### config.mk
export PLATFORM = ihp-sg13g2
export DESIGN_NAME = particle_ram_arbiter
export DESIGN_NICKNAME = d
export VERILOG_FILES = /design/src/rtl/particle_ram_arbiter_pkg.sv /design/src/rtl/particle_ram_arbiter_rr_arbiter2.sv /design/src/rtl/particle_ram_arbiter.sv
export SDC_FILE = /design/constraint.sdc
export NUM_CORES = 1
export LEC_CHECK = 0
export BUFFER_PORTS_ARGS = -buffer_cell sg13g2_buf_2
export CAP_MARGIN = 5
export CORE_ASPECT_RATIO = 1.1
export CORE_MARGIN = 17
export CORE_UTILIZATION = 41
export CTS_CLUSTER_DIAMETER = 30
export CTS_CLUSTER_SIZE = 4
export DETAILED_ROUTE_END_ITERATION = 16
export MAX_ROUTING_LAYER = Metal4
export PLACE_DENSITY = 0.91
export SETUP_SLACK_MARGIN = 0.2
export SYNTH_ARGS = -nofsm -noshare
export SYNTH_HDL_FRONTEND = slang
export SYNTH_HIERARCHICAL = 1
export SYNTH_SLANG_ARGS = --single-unit
### constraint.sdc
create_clock -name clk -period 1.65 [get_ports clk]
set_input_delay 0.0825 -clock clk [delete_from_list [all_inputs] [get_ports clk]]
set_output_delay 0.0825 -clock clk [all_outputs]
set_load 0.01 [all_outputs]
### src/rtl/particle_ram_arbiter_pkg.sv
// Shared types for the particle RAM arbiter.
// Clear FSM encoding and requester count.
package particle_ram_arbiter_pkg;

  localparam int N_REQ = 2;

  typedef enum logic {
    IDLE  = 1'b0,
    CLEAR = 1'b1
  } clr_state_t;

endpackage

### src/rtl/particle_ram_arbiter_rr_arbiter2.sv
// Two-way round-robin picker.
// The priority bit only moves when the parent accepts the pick.
module rr_arbiter2
  import particle_ram_arbiter_pkg::*;
(
  input  logic             clk,
  input  logic             rst_n,
  input  logic [N_REQ-1:0] req,
  input  logic             accept,
  output logic [N_REQ-1:0] pick
);

  logic prio;

  always_comb begin
    pick = '0;
    unique case (1'b1)
      (req == 2'b11): pick = prio ? 2'b10 : 2'b01;
      (req == 2'b01): pick = 2'b01;
      (req == 2'b10): pick = 2'b10;
      default:        pick = '0;
    endcase
  end

  // favour the requester that did not just win
  always_ff @(posedge clk or negedge rst_n) begin
    if (!rst_n) begin
      prio <= 1'b0;
    end else if (accept && |pick) begin
      prio <= pick[0];
    end
  end

endmodule

### src/rtl/particle_ram_arbiter.sv
// Read/write arbiter in front of a dual-port block RAM,
// with a whole-RAM zero-fill sequencer.
module particle_ram_arbiter
  import particle_ram_arbiter_pkg::*;
#(
  parameter int data_width = 16,
  parameter int addr_width = 10
) (
  input  logic                      clk,
  input  logic                      rst_n,
  input  logic                      clear_start,
  output logic                      clear_busy,
  input  logic [N_REQ-1:0]          rd_req,
  input  logic [2*addr_width-1:0]   rd_addr,
  output logic [N_REQ-1:0]          rd_gnt,
  output logic [N_REQ-1:0]          rd_valid,
  output logic [data_width-1:0]     rd_data,
  input  logic [N_REQ-1:0]          wr_req,
  input  logic [2*addr_width-1:0]   wr_addr,
  input  logic [2*data_width-1:0]   wr_data,
  output logic [N_REQ-1:0]          wr_gnt,
  output logic [addr_width-1:0]     ram_raddr,
  input  logic [data_width-1:0]     ram_dout,
  output logic [addr_width-1:0]     ram_waddr,
  output logic [data_width-1:0]     ram_din,
  output logic                      ram_write_en
);

  clr_state_t            state;
  logic [addr_width-1:0] clr_cnt;
  logic [N_REQ-1:0]      rd_pick;
  logic [N_REQ-1:0]      wr_pick;
  logic [addr_width-1:0] rd_sel_addr;
  logic [addr_width-1:0] wr_sel_addr;
  logic [data_width-1:0] wr_sel_data;
  logic                  collide;

  assign clear_busy = (state == CLEAR);

  assign rd_sel_addr = rd_pick[1] ? rd_addr[2*addr_width-1:addr_width]
                                  : rd_addr[addr_width-1:0];
  assign wr_sel_addr = wr_pick[1] ? wr_addr[2*addr_width-1:addr_width]
                                  : wr_addr[addr_width-1:0];
  assign wr_sel_data = wr_pick[1] ? wr_data[2*data_width-1:data_width]
                                  : wr_data[data_width-1:0];

  assign wr_gnt       = clear_busy ? '0 : wr_pick;
  assign ram_write_en = clear_busy | (|wr_gnt);
  assign ram_waddr    = clear_busy ? clr_cnt : wr_sel_addr;
  assign ram_din      = clear_busy ? '0 : wr_sel_data;

  // write wins a same-address clash; the read retries next cycle
  assign collide = ram_write_en && (|rd_pick) && (rd_sel_addr == ram_waddr);

  assign rd_gnt    = collide ? '0 : rd_pick;
  assign ram_raddr = rd_sel_addr;
  assign rd_data   = ram_dout;

  rr_arbiter2 u_rd_arb (
    .clk    (clk),
    .rst_n  (rst_n),
    .req    (rd_req),
    .accept (!collide),
    .pick   (rd_pick)
  );

  rr_arbiter2 u_wr_arb (
    .clk    (clk),
    .rst_n  (rst_n),
    .req    (wr_req),
    .accept (!clear_busy),
    .pick   (wr_pick)
  );

  always_ff @(posedge clk or negedge rst_n) begin
    if (!rst_n) begin
      rd_valid <= '0;
    end else begin
      rd_valid <= rd_gnt;
    end
  end

  always_ff @(posedge clk or negedge rst_n) begin
    if (!rst_n) begin
      state   <= IDLE;
      clr_cnt <= '0;
    end else begin
      unique case (state)
        IDLE: begin
          clr_cnt <= '0;
          if (clear_start) state <= CLEAR;
        end
        CLEAR: begin
          clr_cnt <= clr_cnt + 1'b1;
          if (&clr_cnt) state <= IDLE;
        end
      endcase
    end
  end

endmodule

==> run metrics, run 1 <==
First-pass DRT Iterations=4; overall power=between 0.9 and 1 mW; crit end category=primary output; CP max FO=8; CP max stage cell=dfrbpq_2; WP buf/inv=2; Most used DFF post-synth=dfrbpq_1; Syn Nets=roughly 290; peak supply drop=1.596 mV; # port buffers=122; Clk Latency, worst-skew pair=about 0.18 ns; CTS sink count=15; crit share post-route=103.0%; average cell area after synthesis=14.13 µm²; CTS tree=done; Setup violations, final=3; initial antenna violation count=0; RSZ-0062 raised after global routing=yes; Clock Tree Buf Depth=2; clock-pin slew on the worst setup and hold paths=0.03 ns; I/O pin count=around 160; worst slack, placed=0.01435 ns; Antenna Diode Count=0; Hold Crit Class=input pin to flip-flop; 1st-iter DRT viols=96; switching portion of total power=between 15 and 20%; Area growth, synth to finish=41.03%; first-pass GRT wire length=12120 µm; Top delay family on crit path=simple AND/OR/NAND/NOR gates; Final HPWL DP=7351 µm; die height=119.8 µm; Int Pwr=0.7448 mW; max cap viols=0; Starting Density=42.66%; Worst slew margin=90.80%; H-tree level count=2; wire per inst=approximately 26 µm; cell taking the most area after synthesis=dfrbpq_1; Routed Antenna Nets=0; mapped cell area=2742 µm²; GR Overflow Total=0; Core ar.=6427 µm²; crit path DAT=1.62 ns; layout cell share with drive strength beyond 1=47.19%; CP required=between 1.5 and 2 ns; Reg power frac=a little over half; Clock power frac=23.6%; Worst Tran Pin Value=0.2308 ns; fin cells=320; Metal2 wire length=around 5000 µm; PwrDens=240.2 nW/µm²; CP peak stage delay=0.19 ns; synth warn=5; Post-Syn Instances=194; leakage power=188.8 nW; largest net degree at the start of global routing=9; Tapcells=0; total CTS buffers=5; placed insts=306; max-fanout violation count=0; vias in the first global route=1709; die width=112.0 µm; gpl congestion=between 0.7 and 0.8; top cells by count, synth=a21oi_1, buf_1, mux2_1, nand2_1, nand2b_1; register bit count reported by yosys=15; Fin Hold WS=around 0.075 ns; setup ws final=-0.04922 ns; Area contributors post-synth=dfrbpq_1, mux2_1, a21oi_1, xnor2_1, mux2_2; routed length on Metal3=between 3000 and 4000 µm; drt total wl=approximately 8400 µm; Residual DRC=0; Max Clk Rate=0.5885 GHz; post-DR vias/cell=approximately 5.2; status=finished with violations; Setup Crit Path Kind=flip-flop to primary output; CP Launch Type=flip-flop; via count=about 1700; Final Hold Viols=0; Placement Cell Area=3696 µm²; top-count cell post-synth=a21oi_1; die area=13410 µm²; critical path, cell by cell=nand2b_1, and2_2, buf_8, mux2_1, mux2_1, xnor2_1, nand4_1, nor4_2, nor2b_1, buf_2; failing checks=negative setup slack; sequential area share after synthesis=26.80%; Setup Skew=0.004848 ns; share of the synthesized area in the top cell type=26.80%; Unique masters post-synth=26; cell repeated most along the worst path=mux2_1; sw power=between 0.15 and 0.2 mW; GRT Total Usage=between 10% and 20%; fin. max-slew vios=0; root buf cell=buf_4; fin area=3866 µm²; crit path time final=1.699 ns; fin nets=~410; Rows=22; Comb pwr share=23.8%; Metal4 WL=191 µm
final cells by class:
class	count	area, µm²
fillers	349	2560
clock inverters	1	5.443
multi-input cells	146	1686
repair buffers	144	1310
clock buffers	7	87.09
flip-flops and latches	15	736.6
inverters	7	41.73
stage by stage:
step           util [%]  setup TNS (ns)
4_1_cts           59.77        -0.07786
2_1_floorplan         -               0
6_report          60.16        -0.09799
3_5_place_dp      57.51               0
3_3_place_gp      57.51               0
5_1_grt           60.16         -0.4685
metal layers:
layer	vias up	share of wire, %	global-route usage, %
Metal1	889	-	-
Metal2	756	59	23.43
Metal3	26	39	11.47
Metal4	0	2.3	0
Metal5	-	0	-
layout by cell type, fill, tap and decap left out, drive strengths merged:
master / Yosys / routed
buf: 26 / 151
mux2: 28 / 28
a21oi: 23 / 23
nand2: 19 / 19
nand2b: 18 / 18
dfrbpq: 15 / 15
xnor2: 13 / 13
nor2: 12 / 12
inv: 7 / 8
nor2b: 6 / 6
xor2: 6 / 6
nand3: 5 / 5
and2: 4 / 4
nand4: 3 / 3
a21o: 2 / 2
o21ai: 2 / 2
or3: 1 / 1
or2: 1 / 1
nor4: 1 / 1
and4: 1 / 1
and3: 1 / 1
repair_timing:
item | in CTS | in global routing
setup endpoints to repair | 13 | 13
pin swaps | 6 | 2
hold buffers | 0 | 0
resized for setup | 6 | 2
setup buffers | 4 | 2
worst paths after layout:
path | startpoint | endpoint | slack (ns) | depth (start not counted)
min in group asynchronous | rst_n | clr_cnt[9] | 0.15 | 1
max in group asynchronous | rst_n | u_wr_arb/prio | 1.20 | 2
max | u_wr_arb/prio | rd_gnt[0] | -0.05 | 10
min reg2reg | u_rd_arb/prio | u_rd_arb/prio | 0.32 | 2
max reg2reg | u_wr_arb/prio | u_rd_arb/prio | 0 | 12
min | clear_start | clear_busy | 0.07 | 3
state kept, by name, indices dropped and copies added, names as in the netlist:
| signal | cells |
|---|---|
| clr_cnt | 10 |
| rd_valid | 2 |
| u_rd_arb/prio | 1 |
| clear_busy | 1 |
| u_wr_arb/prio | 1 |
logic make-up after synthesis:
logic type | synth area share [%]
buffers and inverters | 11.78
AO/OA/AOI/OAI | 9.199
XOR/XNOR | 10.06
AND/OR/NAND/NOR | 23.03
flip-flops | 26.80
multiplexers | 19.13
power by group through the flow:
stage	logic (mW)	registers (mW)	clock network, mW
4_1_cts	0.216	0.488	0.222
2_1_floorplan	0.128	0.494	0
3_3_place_gp	0.205	0.493	0
3_5_place_dp	0.212	0.493	0
6_report	0.221	0.489	0.219
5_1_grt	0.238	0.489	0.244
worst min-delay path: stages:
cell,delay (ns)
buf_2,0.06
inv_1,0.03
a21oi_1,0.05
Power figures use the tool's default switching activity.
==> inputs of run 2 (changes only) <==
==> constraint.sdc (replaced) <==
create_clock -name clk -period 1.65 [get_ports clk]
set_input_delay 0.33 -clock clk [delete_from_list [all_inputs] [get_ports clk]]
set_output_delay 0.33 -clock clk [all_outputs]
set_load 0.01 [all_outputs]
==> run metrics, run 2 (synthesis results as in run 1) <==
Tapcells=0 (unchanged); Placement Cell Area=3954 µm² (was 3696 µm²); Antenna Diode Count=0 (unchanged); layout cell share with drive strength beyond 1=48.44% (was 47.19%); fin nets=449 (was 414); die height=119.8 µm (unchanged); First-pass DRT Iterations=4 (unchanged); GR Overflow Total=0 (unchanged); Final HPWL DP=7262 µm (was 7351 µm); Reg power frac=50.9% (was 52.6%); Setup Skew=0.003478 ns (was 0.004848 ns); status=finished with violations (unchanged); r2r endpoint=u_rd_arb/prio (unchanged); die area=13410 µm² (unchanged); Setup violations, final=3 (unchanged); crit path DAT=1.67 ns (was 1.62 ns); PwrDens=219.0 nW/µm² (was 240.2 nW/µm²); I/O pin count=155 (unchanged); final setup TNS=-0.7403 ns (was -0.09799 ns); post-DR vias/cell=5.255 (was 5.222); Biggest register=clr_cnt (unchanged); # port buffers=122 (unchanged); max cap viols=0 (unchanged); CTS sink count=15 (unchanged); fillers=313 (was 349); peak supply drop=6.396 mV (was 1.596 mV); fin cells=353 (was 320); setup ws final=-0.3474 ns (was -0.04922 ns); Clk Latency, worst-skew pair=0.18 ns (about the same); root buf cell=buf_4 (unchanged); placed insts=336 (was 306); worst slack, placed=-0.2826 ns (was 0.01435 ns); max-fanout violation count=0 (unchanged); max reg flops=10 (unchanged); Clock Tree Buf Depth=2 (unchanged); wire per inst=25.95 µm (was 26.17 µm); clock-pin slew on the worst setup and hold paths=0.04 ns (was 0.03 ns); commonest non-fill, non-tap cell in the layout=buf_2 (unchanged); Area growth, synth to finish=59.63% (was 41.03%); CP Launch Type=flip-flop (unchanged); Starting Density=42.66% (unchanged); crit end category=primary output (unchanged); Core ar.=6427 µm² (unchanged); leakage power=169.1 nW (was 188.8 nW); Hold Crit Class=input pin to async pin (was input pin to flip-flop); via count=1855 (was 1671); critical path, cell by cell=nand2b_1, and2_2, buf_8, buf_8, mux2_2, mux2_2, xnor2_1, nand4_1, nor4_2, nor2b_1, buf_2 (was nand2b_1, and2_2, buf_8, mux2_1, mux2_1, xnor2_1, nand4_1, nor4_2, nor2b_1, buf_2); Int Pwr=0.7632 mW (was 0.7448 mW); R2R cell count=13 (was 12); vias in the first global route=1682 (was 1709); initial antenna violation count=0 (unchanged); number of hold buffers added after cts=0 (unchanged); die width=112.0 µm (unchanged); gpl congestion=0.7189 (was 0.7496); fin. max-slew vios=0 (unchanged); CP max FO=8 (unchanged); Routed Antenna Nets=0 (unchanged); crit share post-route=121.1% (was 103.0%); Residual DRC=0 (unchanged); total CTS buffers=5 (unchanged); Worst slew margin=90.72% (was 90.80%); 1st-iter DRT viols=180 (was 96); H-tree level count=2 (unchanged); CTS tree=done (unchanged); CP peak stage delay=0.21 ns (was 0.19 ns); drt total wl=9159 µm (was 8373 µm); worst r2r src=u_wr_arb/prio (unchanged); Max Clk Rate=0.5006 GHz (was 0.5885 GHz); fin area=4376 µm² (was 3866 µm²); Rows=22 (unchanged); Setup Crit Path Kind=flip-flop to primary output (unchanged); Largest regs=clr_cnt (10), rd_valid (2) (unchanged); CP max stage cell=nor4_2 (was dfrbpq_2); crit path time final=1.997 ns (was 1.699 ns); Final Hold Viols=0 (unchanged); GRT Total Usage=12.16% (was 11.62%); RSZ-0062 raised after global routing=yes (unchanged); failing checks=negative setup slack (unchanged); switching portion of total power=20.34% (was 19.79%); Fin Hold WS=0.3337 ns (was 0.07487 ns); CP required=1.32 ns (was 1.57 ns); commonest cells after routing, fill and taps aside=buf_2, buf_1, mux2_1 (was buf_2, a21oi_1, mux2_1, nand2_1, nand2b_1); sw power=0.1949 mW (was 0.1838 mW); Worst Tran Pin Value=0.2327 ns (was 0.2308 ns); largest net degree at the start of global routing=9 (unchanged); Clock power frac=21.3% (was 23.6%); first-pass GRT wire length=12540 µm (was 12120 µm); Comb pwr share=27.8% (was 23.8%); register-to-register setup slack=-0.05 ns (was 0 ns)
[run 2: power by group through the flow]
stage | combinational [mW] | clock [mW] | sequential, mW
2_1_floorplan | 0.128 | 0 | 0.494
3_3_place_gp | 0.223 | 0 | 0.492
6_report | 0.266 | 0.204 | 0.488
3_5_place_dp | 0.230 | 0 | 0.492
4_1_cts | 0.246 | 0.205 | 0.488
5_1_grt | 0.286 | 0.221 | 0.488
[run 2: per-layer routing]
metal	routed length [µm]	part of all wire [%]	vias up	global-route usage (%)
Metal3	3524	38	46	11.41
Metal2	5394	59	846	25.31
Metal5	0	0	-	-
Metal4	240	2.6	0	0
Metal1	-	-	963	-
[run 2: area by class of cell]
| class | instances | area, µm² | area share (%) |
|---|---|---|---|
| clock buffers | 5 | 72.58 | 1.658 |
| inverters | 7 | 41.73 | 0.9536 |
| clock inverters | 1 | 5.443 | 0.1244 |
| repair buffers | 179 | 1765 | 40.34 |
| flip-flops and latches | 15 | 736.6 | 16.83 |
| multi-input cells | 146 | 1755 | 40.09 |
[run 2: timing repair]
| item | in CTS | in global routing |
|---|---|---|
| pin swaps | 10 | 10 |
| cloned | 0 | 0 |
| gates resized for setup | 15 | 23 |
| setup buffers | 6 | 5 |
| setup endpoints to repair | 22 | 32 |
[run 2: worst max-delay path by stage]
stage                           end          start  cells past startpoint  slack (ns)
after floorplan           rd_gnt[0]      wr_req[0]                     10       -0.06
after global placement    rd_gnt[0]      wr_req[0]                     11       -0.23
after detailed placement  rd_gnt[0]      wr_req[0]                     11       -0.28
after CTS                 rd_gnt[0]  u_wr_arb/prio                     11       -0.30
after global routing      rd_gnt[1]  u_wr_arb/prio                     11       -0.47
final                     rd_gnt[1]  u_wr_arb/prio                     11       -0.35
[run 2: stage by stage]
| stage | total power [mW] | utilization, % |
|---|---|---|
| 6_report | 0.9583 | 68.10 |
| 5_1_grt | 0.9946 | 68.10 |
| 3_5_place_dp | 0.7225 | 61.52 |
| 2_1_floorplan | 0.6221 | - |
| 3_3_place_gp | 0.7155 | 61.52 |
| 4_1_cts | 0.9384 | 64.91 |
[run 2: critical path: cells and delay by family, from the launching register on]
kind                   cells  cell delay (ns)
flip-flops                 1             0.19
XOR/XNOR                   1             0.08
multiplexers               2             0.31
buffers and inverters      3             0.27
AND/OR/NAND/NOR            5             0.62
==> inputs of run 3 (changes only) <==
--- a/config.mk
+++ b/config.mk
@@ -9,12 +9,12 @@
 export CAP_MARGIN = 5
 export CORE_ASPECT_RATIO = 1.1
 export CORE_MARGIN = 17
-export CORE_UTILIZATION = 41
+export CORE_UTILIZATION = 44
 export CTS_CLUSTER_DIAMETER = 30
 export CTS_CLUSTER_SIZE = 4
 export DETAILED_ROUTE_END_ITERATION = 16
 export MAX_ROUTING_LAYER = Metal4
-export PLACE_DENSITY = 0.91
+export PLACE_DENSITY_LB_ADDON = 0.2
 export SETUP_SLACK_MARGIN = 0.2
 export SYNTH_ARGS = -nofsm -noshare
 export SYNTH_HDL_FRONTEND = slang
==> constraint.sdc (replaced) <==
create_clock -name clk -period 2.6 [get_ports clk]
set_input_delay 0.52 -clock clk [delete_from_list [all_inputs] [get_ports clk]]
set_output_delay 0.52 -clock clk [all_outputs]
set_load 0.01 [all_outputs]
==> run metrics, run 3 (synthesis results as in run 1) <==
final setup TNS=0 ns (was -0.7403 ns); max cap viols=0 (unchanged); fin cells=313 (was 353); placed insts=305 (was 336); root buf cell=buf_4 (unchanged); max reg flops=10 (unchanged); number of hold buffers added after cts=0 (unchanged); worst hold path startpoint=u_wr_arb/prio; 1st-iter DRT viols=64 (was 180); max-fanout violation count=0 (unchanged); Residual DRC=0 (unchanged); initial antenna violation count=0 (unchanged); status=finished, final reports clean (was finished with violations); gpl congestion=0.7578 (was 0.7189); Top delay family on crit path=simple AND/OR/NAND/NOR gates (unchanged); CTS tree=done (unchanged); GRT Total Usage=11.32% (was 12.16%); Area growth, synth to finish=38.39% (was 59.63%); # port buffers=122 (unchanged); Antenna Diode Count=0 (unchanged); Max Clk Rate=0.4324 GHz; leakage power=157.8 nW (was 169.1 nW); CP peak stage delay=0.19 ns (was 0.21 ns); Metal4 WL=109 µm (was 240 µm); sequential cell area=734.8 µm² (was 736.6 µm²); CP required=2.08 ns (was 1.32 ns); crit path DAT=1.79 ns (was 1.67 ns); GR Overflow Total=0 (unchanged); worst r2r src=u_rd_arb/prio (was u_wr_arb/prio); Setup violations, final=0 (was 3); layout cell share with drive strength beyond 1=46.01% (was 48.44%); post-DR vias/cell=5.179 (was 5.255); Worst Tran Pin Value=0.1864 ns (was 0.2327 ns); Largest regs=clr_cnt (10), rd_valid (2) (unchanged); fillers=332 (was 313); Tapcells=0 (unchanged); crit path time final=2.313 ns; PwrDens=149.8 nW/µm² (was 219.0 nW/µm²); RSZ-0062 raised after global routing=no (was yes); WP buf/inv=3 (unchanged); CP max stage cell=mux2_1 (was nor4_2); Biggest register=clr_cnt (unchanged); critical path, cell by cell=buf_2, nand2b_1, and2_1, buf_4, mux2_1, xnor2_1, nand4_1, nor4_2, nor2b_1, buf_2 (was nand2b_1, and2_2, buf_8, buf_8, mux2_2, mux2_2, xnor2_1, nand4_1, nor4_2, nor2b_1, buf_2); Clock Tree Buf Depth=2 (unchanged); Clk Latency, worst-skew pair=0.18 ns (about the same); Rows=21 (was 22); H-tree level count=2 (unchanged); routed length on Metal3=3846 µm (was 3524 µm); fin. max-slew vios=0 (unchanged); Final HPWL DP=6712 µm (was 7262 µm); Routed Antenna Nets=0 (unchanged); cell repeated most along the worst path=buf_2; Hold Crit Class=flip-flop to flip-flop (was input pin to async pin); Critical Path Start=rd_req[0] (was u_wr_arb/prio); Core ar.=5944 µm² (was 6427 µm²); peak supply drop=2.126 mV (was 6.396 mV); die width=109.3 µm (was 112.0 µm); first-pass GRT wire length=11330 µm (was 12540 µm); crit share post-route=88.95%; Setup Crit Path Kind=input pin to primary output (was flip-flop to primary output); crit end category=primary output (unchanged); CP Launch Type=input pin (was flip-flop); Starting Density=46.12% (was 42.66%); wire per inst=24.71 µm (was 25.95 µm); Setup Skew=0.006172 ns (was 0.003478 ns); vias in the first global route=1689 (was 1682); CP max FO=8 (unchanged); largest net degree at the start of global routing=9 (unchanged); First-pass DRT Iterations=4 (unchanged); die area=12760 µm² (was 13410 µm²); Worst slew margin=92.56% (was 90.72%); commonest non-fill, non-tap cell in the layout=buf_2 (unchanged); area of the multi-input gates=1686 µm² (was 1755 µm²); commonest cells after routing, fill and taps aside=buf_2, a21oi_1, mux2_1, nand2_1, nand2b_1 (was buf_2, buf_1, mux2_1); CTS sink count=15 (unchanged); via count=1621 (was 1855); Final Hold Viols=0 (unchanged); total CTS buffers=5 (unchanged); drt total wl=7734 µm (was 9159 µm); I/O pin count=155 (unchanged); clock-pin slew on the worst setup and hold paths=0.03 ns (was 0.04 ns); Metal2 wire length=3779 µm (was 5394 µm); die height=116.8 µm (was 119.8 µm); fin nets=409 (was 449)
## run 3: changes by cell type in the layout (fill, tap and decap cells not counted), moves of 12 or more
| cell | before | now |
|---|---|---|
| buf_1 | 42 | 14 |
| buf_8 | 15 | 1 |
| a21oi_1 | 11 | 23 |
| a21oi_2 | 12 | 0 |
## run 3: tightest hold or removal path, cell delays in order (launching register included)
cell and delay, ns:
dfrbpq_1 0.19, a21oi_1 0.05, nor2b_1 0.04
## run 3: where the power goes
group	switching (mW)	internal (mW)	total [mW]
Combinational	0.0524	0.0806	0.133
Clock	0.0533	0.0714	0.125
Sequential	0.00204	0.309	0.311
## run 3: worst paths after layout
| check | end | slack [ns] | cells past startpoint |
|---|---|---|---|
| setup / recovery | rd_gnt[0] | 0.29 | 10 |
| hold / removal | u_wr_arb/prio | 0.31 | 2 |
| setup reg to reg | u_rd_arb/prio | 0.81 | 12 |
| hold reg to reg | u_wr_arb/prio | 0.31 | 2 |
| max in group asynchronous | clr_cnt[8] | 1.79 | 2 |
| min in group asynchronous | clr_cnt[1] | 0.55 | 1 |
## run 3: metal layers
| metal | GRT usage, % | share of wire, % |
|---|---|---|
| Metal5 | - | 0 |
| Metal2 | 18.55 | 49 |
| Metal3 | 14.25 | 50 |
| Metal4 | 0.1131 | 1.4 |
## run 3: metrics by stage
stage | util (%) | setup WS, ns | power, mW | hold WS [ns] | instance area (µm²)
after floorplan | - | 0.5064 | 0.3930 | 0.2802 | 2742
after global placement | 61.87 | 0.1624 | 0.4415 | 0.3015 | 3678
after detailed placement | 61.87 | 0.1242 | 0.4434 | 0.3012 | 3678
after CTS | 63.46 | 0.2270 | 0.5690 | 0.3107 | 3772
after global routing | 63.83 | 0.1982 | 0.5927 | 0.3471 | 3794
final | 63.83 | 0.2873 | 0.5685 | 0.3100 | 3794
## run 3: repair_timing
item,4_1_cts,5_1_grt
setup endpoints to repair,2,2
setup buffers,1,1
pin swaps,1,5
resized for setup,3,2
## run 3: area by class of cell
| type | instances | share of cell area [%] |
|---|---|---|
| Sequential cell | 15 | 19.37 |
| Clock buffer | 5 | 1.913 |
| Timing Repair Buffer | 139 | 33.09 |
| Inverter | 7 | 1.052 |
| Multi-Input combinational cell | 146 | 44.43 |
| Clock inverter | 1 | 0.1435 |
